File: config.mk
export PLATFORM = ihp-sg13g2
export DESIGN_NAME = wb_timing_master
export DESIGN_NICKNAME = d
export VERILOG_FILES = /design/src/rtl/wb_timing_pkg.sv /design/src/rtl/wb_timing_master.sv
export SDC_FILE = /design/constraint.sdc
export NUM_CORES = 1
export LEC_CHECK = 0
export BUFFER_PORTS_ARGS = -buffer_cell sg13g2_buf_2
export CAP_MARGIN = 20
export CELL_PAD_IN_SITES_DETAIL_PLACEMENT = 1
export CELL_PAD_IN_SITES_GLOBAL_PLACEMENT = 2
export CORE_ASPECT_RATIO = 2
export CORE_UTILIZATION = 32
export CTS_CLUSTER_SIZE = 8
export DETAILED_ROUTE_END_ITERATION = 12
export PLACE_DENSITY_LB_ADDON = 0.1
export SETUP_SLACK_MARGIN = 0.5
export SYNTH_ARGS = -nofsm -noshare
export SYNTH_HDL_FRONTEND = slang
export SYNTH_SLANG_ARGS = --single-unit
File: constraint.sdc
create_clock -name wb_clk_i -period 1.69 [get_ports wb_clk_i]
set_input_delay 0.338 -clock wb_clk_i [delete_from_list [all_inputs] [get_ports wb_clk_i]]
set_output_delay 0.338 -clock wb_clk_i [all_outputs]
set_load 0.05 [all_outputs]
File: src/rtl/wb_timing_pkg.sv
// Shared types and Wishbone width constants for the timing-measuring Wishbone master.
package wb_timing_pkg;

   localparam int unsigned ADR_W = 32;
   localparam int unsigned DAT_W = 32;
   localparam int unsigned SEL_W = 4;

   typedef enum logic [1:0] {
      ST_IDLE = 2'd0,
      ST_BUS  = 2'd1,
      ST_RESP = 2'd2
   } wb_state_e;

endpackage

File: src/rtl/wb_timing_master.sv
// Wishbone classic master: one command at a time, measures ack latency,
// abandons a stalled cycle after TIMEOUT_CYC stb cycles and keeps simple statistics.
//
// state | meaning
// IDLE  | cmd_ready_o high, waiting for a command
// BUS   | cyc/stb asserted, counting latency, watching ack/err/timeout
// RESP  | rsp_valid_o high, response held until rsp_ready_i
module wb_timing_master
   import wb_timing_pkg::*;
#(
   parameter int unsigned TIMEOUT_CYC = 255,
   parameter int unsigned LAT_W       = 16
) (
   input  logic             wb_clk_i,
   input  logic             wb_rst_ni,
   input  logic             cmd_valid_i,
   output logic             cmd_ready_o,
   input  logic             cmd_we_i,
   input  logic [SEL_W-1:0] cmd_sel_i,
   input  logic [ADR_W-1:0] cmd_adr_i,
   input  logic [DAT_W-1:0] cmd_dat_i,
   output logic             rsp_valid_o,
   input  logic             rsp_ready_i,
   output logic [DAT_W-1:0] rsp_dat_o,
   output logic             rsp_err_o,
   output logic             rsp_timeout_o,
   output logic [LAT_W-1:0] rsp_lat_o,
   output logic             wbm_cyc_o,
   output logic             wbm_stb_o,
   output logic             wbm_we_o,
   output logic [SEL_W-1:0] wbm_sel_o,
   output logic [ADR_W-1:0] wbm_adr_o,
   output logic [DAT_W-1:0] wbm_dat_o,
   input  logic             wbm_ack_i,
   input  logic             wbm_err_i,
   input  logic [DAT_W-1:0] wbm_dat_i,
   output logic [31:0]      stat_txn_o,
   output logic [LAT_W-1:0] stat_max_lat_o
);

   localparam logic [15:0] TO_LOAD = 16'(TIMEOUT_CYC - 1);

   wb_state_e        state_q, state_d;
   logic             cyc_q, we_q;
   logic [SEL_W-1:0] sel_q;
   logic [ADR_W-1:0] adr_q;
   logic [DAT_W-1:0] dat_q;
   logic [LAT_W-1:0] lat_q;
   logic [15:0]      to_q;
   logic [DAT_W-1:0] rsp_dat_q;
   logic             rsp_err_q, rsp_to_q;
   logic [LAT_W-1:0] rsp_lat_q;
   logic [31:0]      txn_q;
   logic [LAT_W-1:0] max_lat_q;

   logic cmd_fire, bus_hit, to_hit, rsp_fire;

   assign cmd_fire = (state_q == ST_IDLE) && cmd_valid_i;
   assign bus_hit  = (state_q == ST_BUS) && (wbm_ack_i || wbm_err_i);
   assign to_hit   = (state_q == ST_BUS) && !bus_hit && (to_q == 16'd0);
   assign rsp_fire = (state_q == ST_RESP) && rsp_ready_i;

   always_ff @(posedge wb_clk_i or negedge wb_rst_ni) begin
      if (!wb_rst_ni) state_q <= ST_IDLE;
      else            state_q <= state_d;
   end

   always_comb begin
      state_d = state_q;
      case (state_q)
         ST_IDLE: if (cmd_valid_i)                 state_d = ST_BUS;
         ST_BUS:  if (bus_hit || to_hit)           state_d = ST_RESP;
         ST_RESP: if (rsp_ready_i)                 state_d = ST_IDLE;
         default:                                  state_d = ST_IDLE;
      endcase
   end

   // Ready is gated by the reset pin so it reads low for the whole reset pulse.
   always_comb begin
      cmd_ready_o = (state_q == ST_IDLE) && wb_rst_ni;
      rsp_valid_o = (state_q == ST_RESP);
   end

   always_ff @(posedge wb_clk_i or negedge wb_rst_ni) begin
      if (!wb_rst_ni) begin
         cyc_q     <= 1'b0;
         we_q      <= 1'b0;
         sel_q     <= '0;
         adr_q     <= '0;
         dat_q     <= '0;
         lat_q     <= '0;
         to_q      <= '0;
         rsp_dat_q <= '0;
         rsp_err_q <= 1'b0;
         rsp_to_q  <= 1'b0;
         rsp_lat_q <= '0;
         txn_q     <= '0;
         max_lat_q <= '0;
      end else begin
         if (cmd_fire) begin
            cyc_q <= 1'b1;
            we_q  <= cmd_we_i;
            sel_q <= cmd_sel_i;
            adr_q <= cmd_adr_i;
            dat_q <= cmd_dat_i;
            lat_q <= LAT_W'(1);
            to_q  <= TO_LOAD;
         end else if (bus_hit) begin
            cyc_q     <= 1'b0;
            rsp_dat_q <= we_q ? '0 : wbm_dat_i;
            rsp_err_q <= wbm_err_i;
            rsp_to_q  <= 1'b0;
            rsp_lat_q <= lat_q;
            if (lat_q > max_lat_q) max_lat_q <= lat_q;
         end else if (to_hit) begin
            cyc_q     <= 1'b0;
            rsp_dat_q <= '0;
            rsp_err_q <= 1'b0;
            rsp_to_q  <= 1'b1;
            rsp_lat_q <= lat_q;
         end else if (state_q == ST_BUS) begin
            if (lat_q != '1) lat_q <= lat_q + 1'b1;
            to_q <= to_q - 16'd1;
         end
         if (rsp_fire) txn_q <= txn_q + 32'd1;
      end
   end

   assign wbm_cyc_o      = cyc_q;
   assign wbm_stb_o      = cyc_q;
   assign wbm_we_o       = we_q;
   assign wbm_sel_o      = sel_q;
   assign wbm_adr_o      = adr_q;
   assign wbm_dat_o      = dat_q;
   assign rsp_dat_o      = rsp_dat_q;
   assign rsp_err_o      = rsp_err_q;
   assign rsp_timeout_o  = rsp_to_q;
   assign rsp_lat_o      = rsp_lat_q;
   assign stat_txn_o     = txn_q;
   assign stat_max_lat_o = max_lat_q;

endmodule

==> flow_metrics.env, run 1 <==
export IMPL_globalRouteTotalUtil_pct=7.58
export IMPL_worst_hold_slack_ns=0.252
export IMPL_synth_ff_latch_count=202
export IMPL_number_of_global_route_vias_before_repair=7164
export IMPL_vias_per_cell=5.51
export IMPL_dpl_cell_count=1037
export IMPL_timing_critical_path_slowest_stage_cell="sg13g2_a221oi_1"
export IMPL_tap_cells=0
export IMPL_metal4_layer_wire_length_in_the_routed_design_um=202
export IMPL_fanout_violations=0
export IMPL_placed_cell_area_um2=18700
export IMPL_seq_area_frac_synth_pct=63.4
export IMPL_placementRows=82
export IMPL_core_area_um2=48200
export IMPL_detail_route_wl_per_cell_um=33.5
export IMPL_final_setup_viol_count=0
export IMPL_postLayoutCellArea_um2=22000
export IMPL_cts_tree="built"
export IMPL_clock_tree_htree_level_count=2
export IMPL_multi_input_logic_area_um2=5320
export IMPL_critical_path_class="reg -> reg"
export IMPL_finalNetCount=1264
export IMPL_post_synth_cell_area_avg_um2=22.3
export IMPL_tritoncts_num_buffers=31
export IMPL_clk_path_buf_depth=3
export IMPL_period_needed_ns=1.41
export IMPL_grt_start_max_net_pins=9
export IMPL_worstHoldStart="rsp_ready_i"
export IMPL_register_area_um2=9970
export IMPL_globalRouteOverflowTotal=0
export IMPL_wl_metal3_um=17200
export IMPL_n_antenna_cell=0
export IMPL_synthesis_instances=701
export IMPL_syn_num_nets=808
export IMPL_timing_max_cap_violations=0
export IMPL_grt_antenna_before_repair=0
export IMPL_cp_end_kind="register"
export IMPL_cellPowerDensity_nw_per_um2=885
export IMPL_boundaryPins=278
export IMPL_worst_path_most_repeated_cell="sg13g2_nor4_2"
export IMPL_p_leak_nw=1730
export IMPL_cts_hold_fix_buffers=0
export IMPL_chipHeight_um=347
export IMPL_grt_setup_unrepaired="true"
export IMPL_globalplace_congestion=0.518
export IMPL_grt_pass1_wl_um=56800
export IMPL_stdcell_count=1158
export IMPL_totalNegativeSetupSlack_ns=0
export IMPL_synth_cell_area_um2=15600
export IMPL_clock_latency_reported_for_the_late_side_of_the_worst_skew_pair_ns=0.25
export IMPL_yosysUniqueCellTypes=33
export IMPL_port_buffers=277
export IMPL_fill_cells=3112
export IMPL_detailed_place_hpwl_um=30300
export IMPL_drt_pass1_iter_count=4
export IMPL_status="completed"
export IMPL_areaGrowthSynthToFinish_pct=40.6
export IMPL_cp_data_required_time_ns=1.82
export IMPL_initialDrtViolationCount=259
export IMPL_max_slew_margin_pct=90.0
export IMPL_crit_path_cell_trace="nor2b_2 > nand2_2 > a221oi_1 > nor4_2 > nor4_2 > a21oi_2 > buf_8 > mux2_1"
export IMPL_drv_slew=0
export IMPL_cts_clk_pin_slew_worst_paths_ns=0.03
export IMPL_crit_start="stat_max_lat_o[0]$_DFFE_PN0P_"
export IMPL_critical_path_max_stage_delay_ns=0.26
export IMPL_yosys_warnings=1
export IMPL_biggest_fanout_along_the_worst_timing_path=8
export IMPL_clock_sinks=202
export IMPL_classification_of_the_worst_slack_hold_path="in -> reg"
export IMPL_power_total_w=0.0194
export IMPL_initial_utilization_pct=32.4
export IMPL_final_layout_size_suffix_gt1_share_pct=41.6
export IMPL_num_vias=6383
export IMPL_timing_clock_skew_ns=0.00707
export IMPL_route_final_wire_length_um=38800
export IMPL_fp_dieArea_um2=66400
export IMPL_timing_critical_path_from_type="register"
export IMPL_ctsRootBufferMaster="sg13g2_buf_16"
export IMPL_finalCritPeriodShare_pct=83.3
export IMPL_drc=0
export IMPL_maxClockFrequency_mhz=711
export IMPL_vdd_ir_drop_max_mv=7.55
export IMPL_wl_metal2_um=21500
export IMPL_antenna_violating_nets_post_route=0
export IMPL_critical_path_reg2reg_startpoint="stat_max_lat_o[0]$_DFFE_PN0P_"
export IMPL_arrival_time_reported_for_the_critical_path_endpoint_ns=1.54
export IMPL_hold_violations=0
export IMPL_die_w_um=191
export IMPL_timing_worst_slew_pin_value_ns=0.251
-- flip-flops by register name, indices dropped and copies added, names as in the netlist --
signal,count
stat_max_lat_o,16
wbm_adr_o,32
rsp_err_o,1
rsp_dat_o,32
state_q,2
wbm_dat_o,32
stat_txn_o,32
to_q,16
rsp_lat_o,16
wbm_cyc_o,1
wbm_sel_o,4
lat_q,16
wbm_we_o,1
rsp_timeout_o,1
-- layout by cell type (no fill, tap or decap), types with 34 or more instances in the layout --
cell type / count
sg13g2_buf_2: 306
sg13g2_a22oi_1: 36
sg13g2_buf_1: 123
sg13g2_dfrbpq_1: 159
sg13g2_inv_1: 42
sg13g2_buf_16: 47
sg13g2_mux2_1: 97
sg13g2_xnor2_1: 34
sg13g2_dfrbpq_2: 43
-- cell type report --
cell class	count	area share (%)
clock buffers	34	7.02
multi-input cells	407	24.2
inverters	45	1.14
flip-flops and latches	202	45.4
repair buffers	470	22.2
-- worst max-delay path, delay by kind of cell, from the launching register on --
family	cells	cell delay, ns
AO/OA/AOI/OAI	2	0.39
flip-flops	1	0.19
AND/OR/NAND/NOR	4	0.45
multiplexers	1	0.13
buffers and inverters	1	0.12
-- routing by layer --
layer | global-route usage [%] | vias to the layer above | part of all wire (%)
Metal1 | - | 3481 | -
Metal2 | 19.2 | 2884 | 55
Metal3 | 11.7 | 18 | 44
Metal4 | 0.0851 | 0 | 0.52
Metal5 | 0 | - | 0
-- kinds of logic (layout without fill, tap and decap cells) --
group	count (synthesis)	count (layout)	synth area share, %
compound gates	62	62	4.28
xor+xnor	65	65	6.04
buf+inv	92	549	4.21
flops	202	202	63.4
mux	97	97	11.3
simple gates	183	183	10.8
-- report_power, final --
group	internal, W	switching [W]
Clock	0.00292	0.00146
Combinational	0.00250	0.00373
Sequential	0.00835	0.000471
Total	0.0138	0.00565
-- synthesized netlist by cell type --
cell             number  share of area (%)
sg13g2_a21o_1         4               0.33
sg13g2_a21oi_1        8               0.46
sg13g2_a21oi_2        1              0.093
sg13g2_a221oi_1       4               0.37
sg13g2_a22oi_1       36                2.5
sg13g2_and2_1         7               0.41
sg13g2_and3_1         3               0.24
sg13g2_and3_2         1              0.081
sg13g2_and4_1         6               0.56
sg13g2_buf_1         35                1.6
sg13g2_buf_2          8               0.46
sg13g2_buf_4          1              0.093
sg13g2_buf_8          3               0.45
sg13g2_dfrbpq_1     202                 63
sg13g2_inv_1         45                1.6
sg13g2_mux2_1        97                 11
sg13g2_nand2_1       29                1.3
sg13g2_nand2b_1      13               0.76
sg13g2_nand3_1       17               0.99
sg13g2_nand3b_1       2               0.16
sg13g2_nand4_1       16                1.1
sg13g2_nor2_1        38                1.8
sg13g2_nor2b_1       19                1.1
sg13g2_nor2b_2        1              0.081
sg13g2_nor3_1        11               0.64
sg13g2_nor4_1         7               0.49
sg13g2_nor4_2         2               0.28
sg13g2_o21ai_1        9               0.52
sg13g2_or2_1          5               0.29
sg13g2_or3_1          2               0.16
sg13g2_or4_1          4               0.37
sg13g2_xnor2_1       34                3.2
sg13g2_xor2_1        31                2.9
-- metrics by stage --
stage | setup slack, ns | utilization [%]
finish | 0.283 | 45.6
global route | 0.189 | 45.6
CTS | 0.277 | 44.7
detailed placement | 0.0747 | 38.8
global placement | 0.0958 | 38.8
floorplan | -0.128 | -
-- worst paths after layout --
kind                                                 end  slack, ns  cells past startpoint
hold / removal                    state_q[1]$_DFFE_PN0P_       0.25                      2
setup reg to reg           stat_max_lat_o[6]$_DFFE_PN0P_       0.28                      8
max in group asynchronous      rsp_dat_o[30]$_DFFE_PN0P_       0.69                      4
min in group asynchronous            to_q[9]$_DFFE_PN0P_       0.37                      1
setup / recovery           stat_max_lat_o[6]$_DFFE_PN0P_       0.28                      8
hold reg to reg               stat_txn_o[31]$_DFFE_PN0P_       0.28                      1
-- timing repair --
item / CTS / global route
pin swaps: 85 / 40
endpoints found under the setup margin: 162 / 122
resized for setup: 115 / 35
setup buffers: 57 / 30
endpoints found under the hold margin: 0 / 0
No activity file was read; power rests on OpenSTA's default activity.
==> run 2: changes to the inputs <==
- clock period: 1.69 -> 1.25 ns (I/O delays scaled with it)
==> flow_metrics.env, run 2 (synthesized netlist as in run 1, its figures left out) <==
export IMPL_biggest_fanout_along_the_worst_timing_path=8
export IMPL_grt_pass1_wl_um=57400
export IMPL_globalRouteOverflowTotal=0
export IMPL_gr_usage_metal3_pct=11.1
export IMPL_cellPowerDensity_nw_per_um2=1110
export IMPL_arrival_time_reported_for_the_critical_path_endpoint_ns=1.58
export IMPL_chipHeight_um=347
export IMPL_boundaryPins=278
export IMPL_setup_slack_ns=-0.196
export IMPL_globalplace_congestion=0.569
export IMPL_timing_critical_path_from_type="register"
export IMPL_placementRows=82
export IMPL_drv_slew=0
export IMPL_clk_path_buf_depth=3
export IMPL_fill_cells=2750
export IMPL_timing_clock_skew_ns=0.00548
export IMPL_clock_tree_htree_level_count=2
export IMPL_layout_cells_most_common="sg13g2_buf_8"
export IMPL_final_setup_viol_count=89
export IMPL_core_area_um2=48200
export IMPL_net_switching_power_w=0.00839
export IMPL_finalCritPeriodShare_pct=116
export IMPL_grt_busiest_layer="Metal2"
export IMPL_p_leak_nw=1520
export IMPL_vias_per_cell=5.30
export IMPL_crit_path_cell_trace="xor2_1 > nor4_2 > buf_2 > a221oi_1 > or4_1 > a21oi_2 > buf_8 > mux2_1"
export IMPL_die_w_um=191
export IMPL_grt_start_max_net_pins=9
export IMPL_hold_violations=0
export IMPL_port_buffers=277
export IMPL_tap_cells=0
export IMPL_globalRouteTotalUtil_pct=7.60
export IMPL_worst_hold_slack_ns=0.182
export IMPL_fp_dieArea_um2=66400
export IMPL_maxClockFrequency_mhz=692
export IMPL_fanout_violations=0
export IMPL_timing_worst_slew_pin_value_ns=0.270
export IMPL_clock_sinks=202
export IMPL_drc=0
export IMPL_final_layout_size_suffix_gt1_share_pct=52.7
export IMPL_cts_tree="built"
export IMPL_vdd_ir_drop_max_mv=15.5
export IMPL_grt_antenna_before_repair=0
export IMPL_power_combinational_fraction_pct=40.0
export IMPL_layout_common_cells="sg13g2_buf_8, sg13g2_buf_1, sg13g2_dfrbpq_2"
export IMPL_clock_latency_reported_for_the_late_side_of_the_worst_skew_pair_ns=0.25
export IMPL_number_of_global_route_vias_before_repair=7667
export IMPL_power_total_w=0.0309
export IMPL_finalNetCount=1435
export IMPL_critical_path_top_delay_family="simple AND/OR/NAND/NOR gates"
export IMPL_detail_route_wl_per_cell_um=30.8
export IMPL_route_final_wire_length_um=40900
export IMPL_timing_max_cap_violations=0
export IMPL_ctsRootBufferMaster="sg13g2_buf_16"
export IMPL_tritoncts_num_buffers=31
export IMPL_n_antenna_cell=0
export IMPL_drt_pass1_iter_count=4
export IMPL_internal_power_w=0.0225
export IMPL_cp_end_kind="register"
export IMPL_p_clk_share_pct=19.1
export IMPL_timing_critical_path_buf_inv=2
export IMPL_seq_power_share_pct=40.8
export IMPL_period_needed_ns=1.45
export IMPL_violated_checks="setup timing"
export IMPL_grt_setup_unrepaired="true"
export IMPL_initial_utilization_pct=32.4
export IMPL_cp_data_required_time_ns=1.38
export IMPL_detailed_place_hpwl_um=29900
export IMPL_globalRoutemetal4Util_pct=0
export IMPL_power_switching_fraction_pct=27.1
export IMPL_antenna_violating_nets_post_route=0
export IMPL_stdcell_count=1329
export IMPL_cts_clk_pin_slew_worst_paths_ns=0.03
export IMPL_status="finished with violations"
export IMPL_initialDrtViolationCount=237
export IMPL_max_slew_margin_pct=89.2
export IMPL_num_vias=7045
export IMPL_areaGrowthSynthToFinish_pct=78.3
export IMPL_critical_path_class="reg -> reg"
export IMPL_timing_critical_path_slowest_stage_cell="sg13g2_dfrbpq_1"
export IMPL_classification_of_the_worst_slack_hold_path="in -> reg"
export IMPL_final_core_utilization_pct=57.8
export IMPL_use_metal2_pct=20.1
export IMPL_critical_path_max_stage_delay_ns=0.20
export IMPL_dpl_cell_count=1154
run 2: cell count changes in the layout (fill, tap and decap cells not counted), moves of 4 or more:
cell,delta
sg13g2_buf_2,-151
sg13g2_buf_1,+83
sg13g2_dfrbpq_2,+124
sg13g2_buf_16,+35
sg13g2_dfrbpq_1,-124
sg13g2_buf_8,+202
sg13g2_nand2_1,-4
sg13g2_nand2_2,+4
run 2: cell type report:
| class | count | area, um^2 | share of cell area [%] |
|---|---|---|---|
| multi-input combinational | 407 | 5360 | 19.2 |
| sequential | 202 | 10200 | 36.6 |
| inverter | 45 | 247 | 0.886 |
| clock buffer | 34 | 1540 | 5.54 |
| timing repair buffer | 641 | 10500 | 37.7 |
run 2: final timing paths:
path / start / to / slack [ns] / cells past startpoint
max: lat_q[12]$_DFFE_PN0P_ / stat_max_lat_o[10]$_DFFE_PN0P_ / -0.20 / 8
min: cmd_valid_i / lat_q[14]$_DFFE_PN0P_ / 0.18 / 2
max reg2reg: lat_q[12]$_DFFE_PN0P_ / stat_max_lat_o[10]$_DFFE_PN0P_ / -0.20 / 8
min reg2reg: stat_txn_o[22]$_DFFE_PN0P_ / stat_txn_o[22]$_DFFE_PN0P_ / 0.29 / 1
max in group asynchronous: wb_rst_ni / rsp_lat_o[9]$_DFFE_PN0P_ / 0.51 / 3
min in group asynchronous: wb_rst_ni / rsp_dat_o[0]$_DFFE_PN0P_ / 0.39 / 2
run 2: stage by stage:
stage          setup TNS [ns]  instance area [um^2]  setup slack, ns
4_1_cts                 -9.11                 24800           -0.230
3_5_place_dp           -13.01                 20000           -0.337
6_report                -6.38                 27800           -0.196
5_1_grt                -16.76                 27800           -0.318
3_3_place_gp           -11.71                 20000           -0.297
2_1_floorplan           -6.16                 16300           -0.564
run 2: repair_timing:
action | 4_1_cts | 5_1_grt
setup endpoints to repair | 373 | 381
hold buffers | 0 | 0
gates resized for setup | 327 | 426
pin swaps | 84 | 38
setup buffers | 52 | 89
run 2: power by group through the flow:
stage	clock network (W)	logic [W]	registers (W)
2_1_floorplan	0	0.00262	0.0148
3_3_place_gp	0	0.00784	0.0120
3_5_place_dp	0	0.00790	0.0120
4_1_cts	0.00600	0.00970	0.0120
5_1_grt	0.00624	0.0129	0.0128
6_report	0.00591	0.0124	0.0126
run 2: layer usage:
metal	up-vias	routed length, um
Metal1	3834	-
Metal2	3165	24400
Metal3	46	16300
Metal4	0	319
Metal5	-	0
==> run 3: changes to the inputs <==
- ABC_AREA: not set -> 1
- CORE_UTILIZATION: 32 -> 31
- PLACE_DENSITY_LB_ADDON: 0.1 -> 0.25
==> flow_metrics.env, run 3 <==
export IMPL_port_buffers=277
export IMPL_initial_utilization_pct=31.5
export IMPL_seq_area_frac_synth_pct=63.2
export IMPL_cp_data_required_time_ns=1.38
export IMPL_multi_input_logic_area_um2=5550
export IMPL_drv_slew=0
export IMPL_placementRows=83
export IMPL_synth_area_leader_cell="sg13g2_dfrbpq_1"
export IMPL_clock_tree_htree_level_count=2
export IMPL_fill_cells=3003
export IMPL_areaGrowthSynthToFinish_pct=80.4
export IMPL_period_needed_ns=1.49
export IMPL_yosys_warnings=1
export IMPL_grt_setup_unrepaired="true"
export IMPL_synth_top_cell_area_share_pct=63.2
export IMPL_globalRouteTotalUtil_pct=8.05
export IMPL_initialDrtViolationCount=324
export IMPL_layout_cells_most_common="sg13g2_buf_1"
export IMPL_die_w_um=194
export IMPL_timing_max_cap_violations=0
export IMPL_hold_violations=0
export IMPL_drc=0
export IMPL_globalRouteOverflowTotal=0
export IMPL_final_setup_viol_count=109
export IMPL_core_area_um2=49700
export IMPL_synthesis_instances=824
export IMPL_cts_clk_pin_slew_worst_paths_ns=0.03
export IMPL_metal4_layer_wire_length_in_the_routed_design_um=282
export IMPL_antenna_violating_nets_post_route=0
export IMPL_vdd_ir_drop_max_mv=52.9
export IMPL_ctsRootBufferMaster="sg13g2_buf_16"
export IMPL_ys_dominant_reg_cell="sg13g2_dfrbpq_1"
export IMPL_maxClockFrequency_mhz=673
export IMPL_synth_cell_area_um2=15700
export IMPL_cellPowerDensity_nw_per_um2=1090
export IMPL_final_layout_size_suffix_gt1_share_pct=50.6
export IMPL_worst_hold_slack_ns=0.176
export IMPL_n_antenna_cell=0
export IMPL_boundaryPins=278
export IMPL_vias_per_cell=5.11
export IMPL_clk_path_buf_depth=3
export IMPL_violated_checks="setup timing"
export IMPL_num_vias=7892
export IMPL_grt_start_max_net_pins=9
export IMPL_drt_pass1_iter_count=4
export IMPL_timing_clock_skew_ns=0.00632
export IMPL_setup_slack_ns=-0.236
export IMPL_fanout_violations=0
export IMPL_timing_critical_path_from_type="register"
export IMPL_finalCritPeriodShare_pct=119
export IMPL_wl_metal3_um=16900
export IMPL_p_leak_nw=1530
export IMPL_biggest_fanout_along_the_worst_timing_path=3
export IMPL_final_core_utilization_pct=56.9
export IMPL_finalNetCount=1650
export IMPL_fp_dieArea_um2=68400
export IMPL_tritoncts_num_buffers=31
export IMPL_syn_num_nets=931
export IMPL_wl_metal2_um=27600
export IMPL_synth_ff_latch_count=202
export IMPL_register_area_um2=10200
export IMPL_critical_path_class="reg -> reg"
export IMPL_yosysUniqueCellTypes=28
export IMPL_detailed_place_hpwl_um=32200
export IMPL_classification_of_the_worst_slack_hold_path="in -> reg"
export IMPL_cts_tree="built"
export IMPL_dpl_cell_count=1333
export IMPL_clock_sinks=202
export IMPL_max_slew_margin_pct=90.4
export IMPL_route_final_wire_length_um=44700
export IMPL_layout_common_cells="sg13g2_buf_1, sg13g2_buf_2, sg13g2_buf_8"
export IMPL_yosys_top_cells_count="sg13g2_dfrbpq_1, sg13g2_nand2_1, sg13g2_inv_1"
export IMPL_netlist_top_cells_area="sg13g2_dfrbpq_1, sg13g2_mux2_1, sg13g2_nand2_1"
export IMPL_number_of_global_route_vias_before_repair=8620
export IMPL_grt_antenna_before_repair=0
export IMPL_arrival_time_reported_for_the_critical_path_endpoint_ns=1.62
export IMPL_tap_cells=0
export IMPL_globalplace_congestion=0.545
export IMPL_stdcell_count=1544
export IMPL_post_synth_cell_area_avg_um2=19.0
export IMPL_dpl_worst_slack_ns=-0.306
export IMPL_timing_worst_slew_pin_value_ns=0.242
export IMPL_status="finished with violations"
export IMPL_detail_route_wl_per_cell_um=29.0
export IMPL_chipHeight_um=353
export IMPL_cp_end_kind="register"
export IMPL_grt_pass1_wl_um=63500
export IMPL_synthMostInstantiatedCell="sg13g2_dfrbpq_1"
export IMPL_cts_hold_fix_buffers=0
export IMPL_clock_latency_reported_for_the_late_side_of_the_worst_skew_pair_ns=0.25
-- run 3: cell types whose count changed after synthesis, moves of 6 or more --
cell	change
sg13g2_inv_1	+57
sg13g2_buf_2	-6
sg13g2_nor2b_1	-6
sg13g2_nand2_1	+105
sg13g2_mux2_1	-28
sg13g2_xnor2_1	-15
sg13g2_a21oi_1	+21
sg13g2_o21ai_1	+54
sg13g2_nand4_1	-6
sg13g2_xor2_1	-22
sg13g2_nor2_1	+8
sg13g2_a22oi_1	-33
sg13g2_and4_1	-6
sg13g2_nand3_1	+17
-- run 3: kinds of logic (layout without fill, tap and decap cells) --
group | count (synthesis) | count (layout) | synth area share (%)
AND/OR/NAND/NOR | 291 | 291 | 15.2
XOR/XNOR | 28 | 28 | 2.60
AO/OA/AOI/OAI | 99 | 99 | 5.86
multiplexers | 69 | 69 | 8.00
buffers and inverters | 135 | 855 | 5.12
flip-flops | 202 | 202 | 63.2
-- run 3: per-stage QoR --
step           area (um^2)  total power, W  TNS [ns]
4_1_cts              26100          0.0291    -11.00
3_5_place_dp         20400          0.0202    -19.12
3_3_place_gp         20400          0.0201    -14.82
5_1_grt              28300          0.0320    -27.81
2_1_floorplan        16400          0.0176     -5.54
6_report             28300          0.0309    -14.08
-- run 3: timing repair --
item / CTS / global route
setup endpoints to repair: 371 / 372
setup buffers: 116 / 61
gates resized for setup: 467 / 286
pin swaps: 42 / 38
-- run 3: path summary, 6_finish.rpt --
kind                                            startpoint                         end  slack [ns]  cells past startpoint
max in group asynchronous                        wb_rst_ni    rsp_dat_o[6]$_DFFE_PN0P_        0.55                      4
worst min register to register  stat_txn_o[31]$_DFFE_PN0P_  stat_txn_o[31]$_DFFE_PN0P_        0.29                      1
worst max register to register      state_q[0]$_DFFE_PN0P_  stat_txn_o[20]$_DFFE_PN0P_       -0.24                     14
worst max-delay path                state_q[0]$_DFFE_PN0P_  stat_txn_o[20]$_DFFE_PN0P_       -0.24                     14
worst min-delay path                          wbm_dat_i[0]    rsp_dat_o[0]$_DFFE_PN0P_        0.18                      3
min in group asynchronous                        wb_rst_ni   rsp_dat_o[14]$_DFFE_PN0P_        0.24                      1
-- run 3: layout make-up --
| type | instances | area share (%) |
|---|---|---|
| clock buffers | 34 | 5.46 |
| inverters | 103 | 2.31 |
| multi-input cells | 487 | 19.6 |
| flip-flops and latches | 202 | 35.9 |
| repair buffers | 718 | 36.7 |
-- run 3: per-layer routing --
metal,vias to the layer above,part of all wire [%],GRT usage (%)
Metal4,0,0.63,0
Metal1,4299,-,-
Metal3,45,38,11.3
Metal2,3548,62,21.7
Metal5,-,0,0
-- run 3: report_power, final --
| group | internal [W] | switching (W) |
|---|---|---|
| Clock | 0.00395 | 0.00198 |
| Sequential | 0.0115 | 0.000915 |
| Combinational | 0.00658 | 0.00596 |
-- run 3: worst max-delay path, cell delays in order, from the launching register on --
cell	delay, ns
sg13g2_dfrbpq_2	0.19
sg13g2_inv_4	0.03
sg13g2_nand2_2	0.07
sg13g2_nor2b_2	0.07
sg13g2_nand2_2	0.07
sg13g2_nor2_2	0.07
sg13g2_nand4_1	0.16
sg13g2_nor3_2	0.13
sg13g2_buf_1	0.11
sg13g2_buf_1	0.07
sg13g2_buf_2	0.08
sg13g2_nand2_2	0.08
sg13g2_buf_1	0.09
sg13g2_buf_1	0.07
sg13g2_xnor2_1	0.08
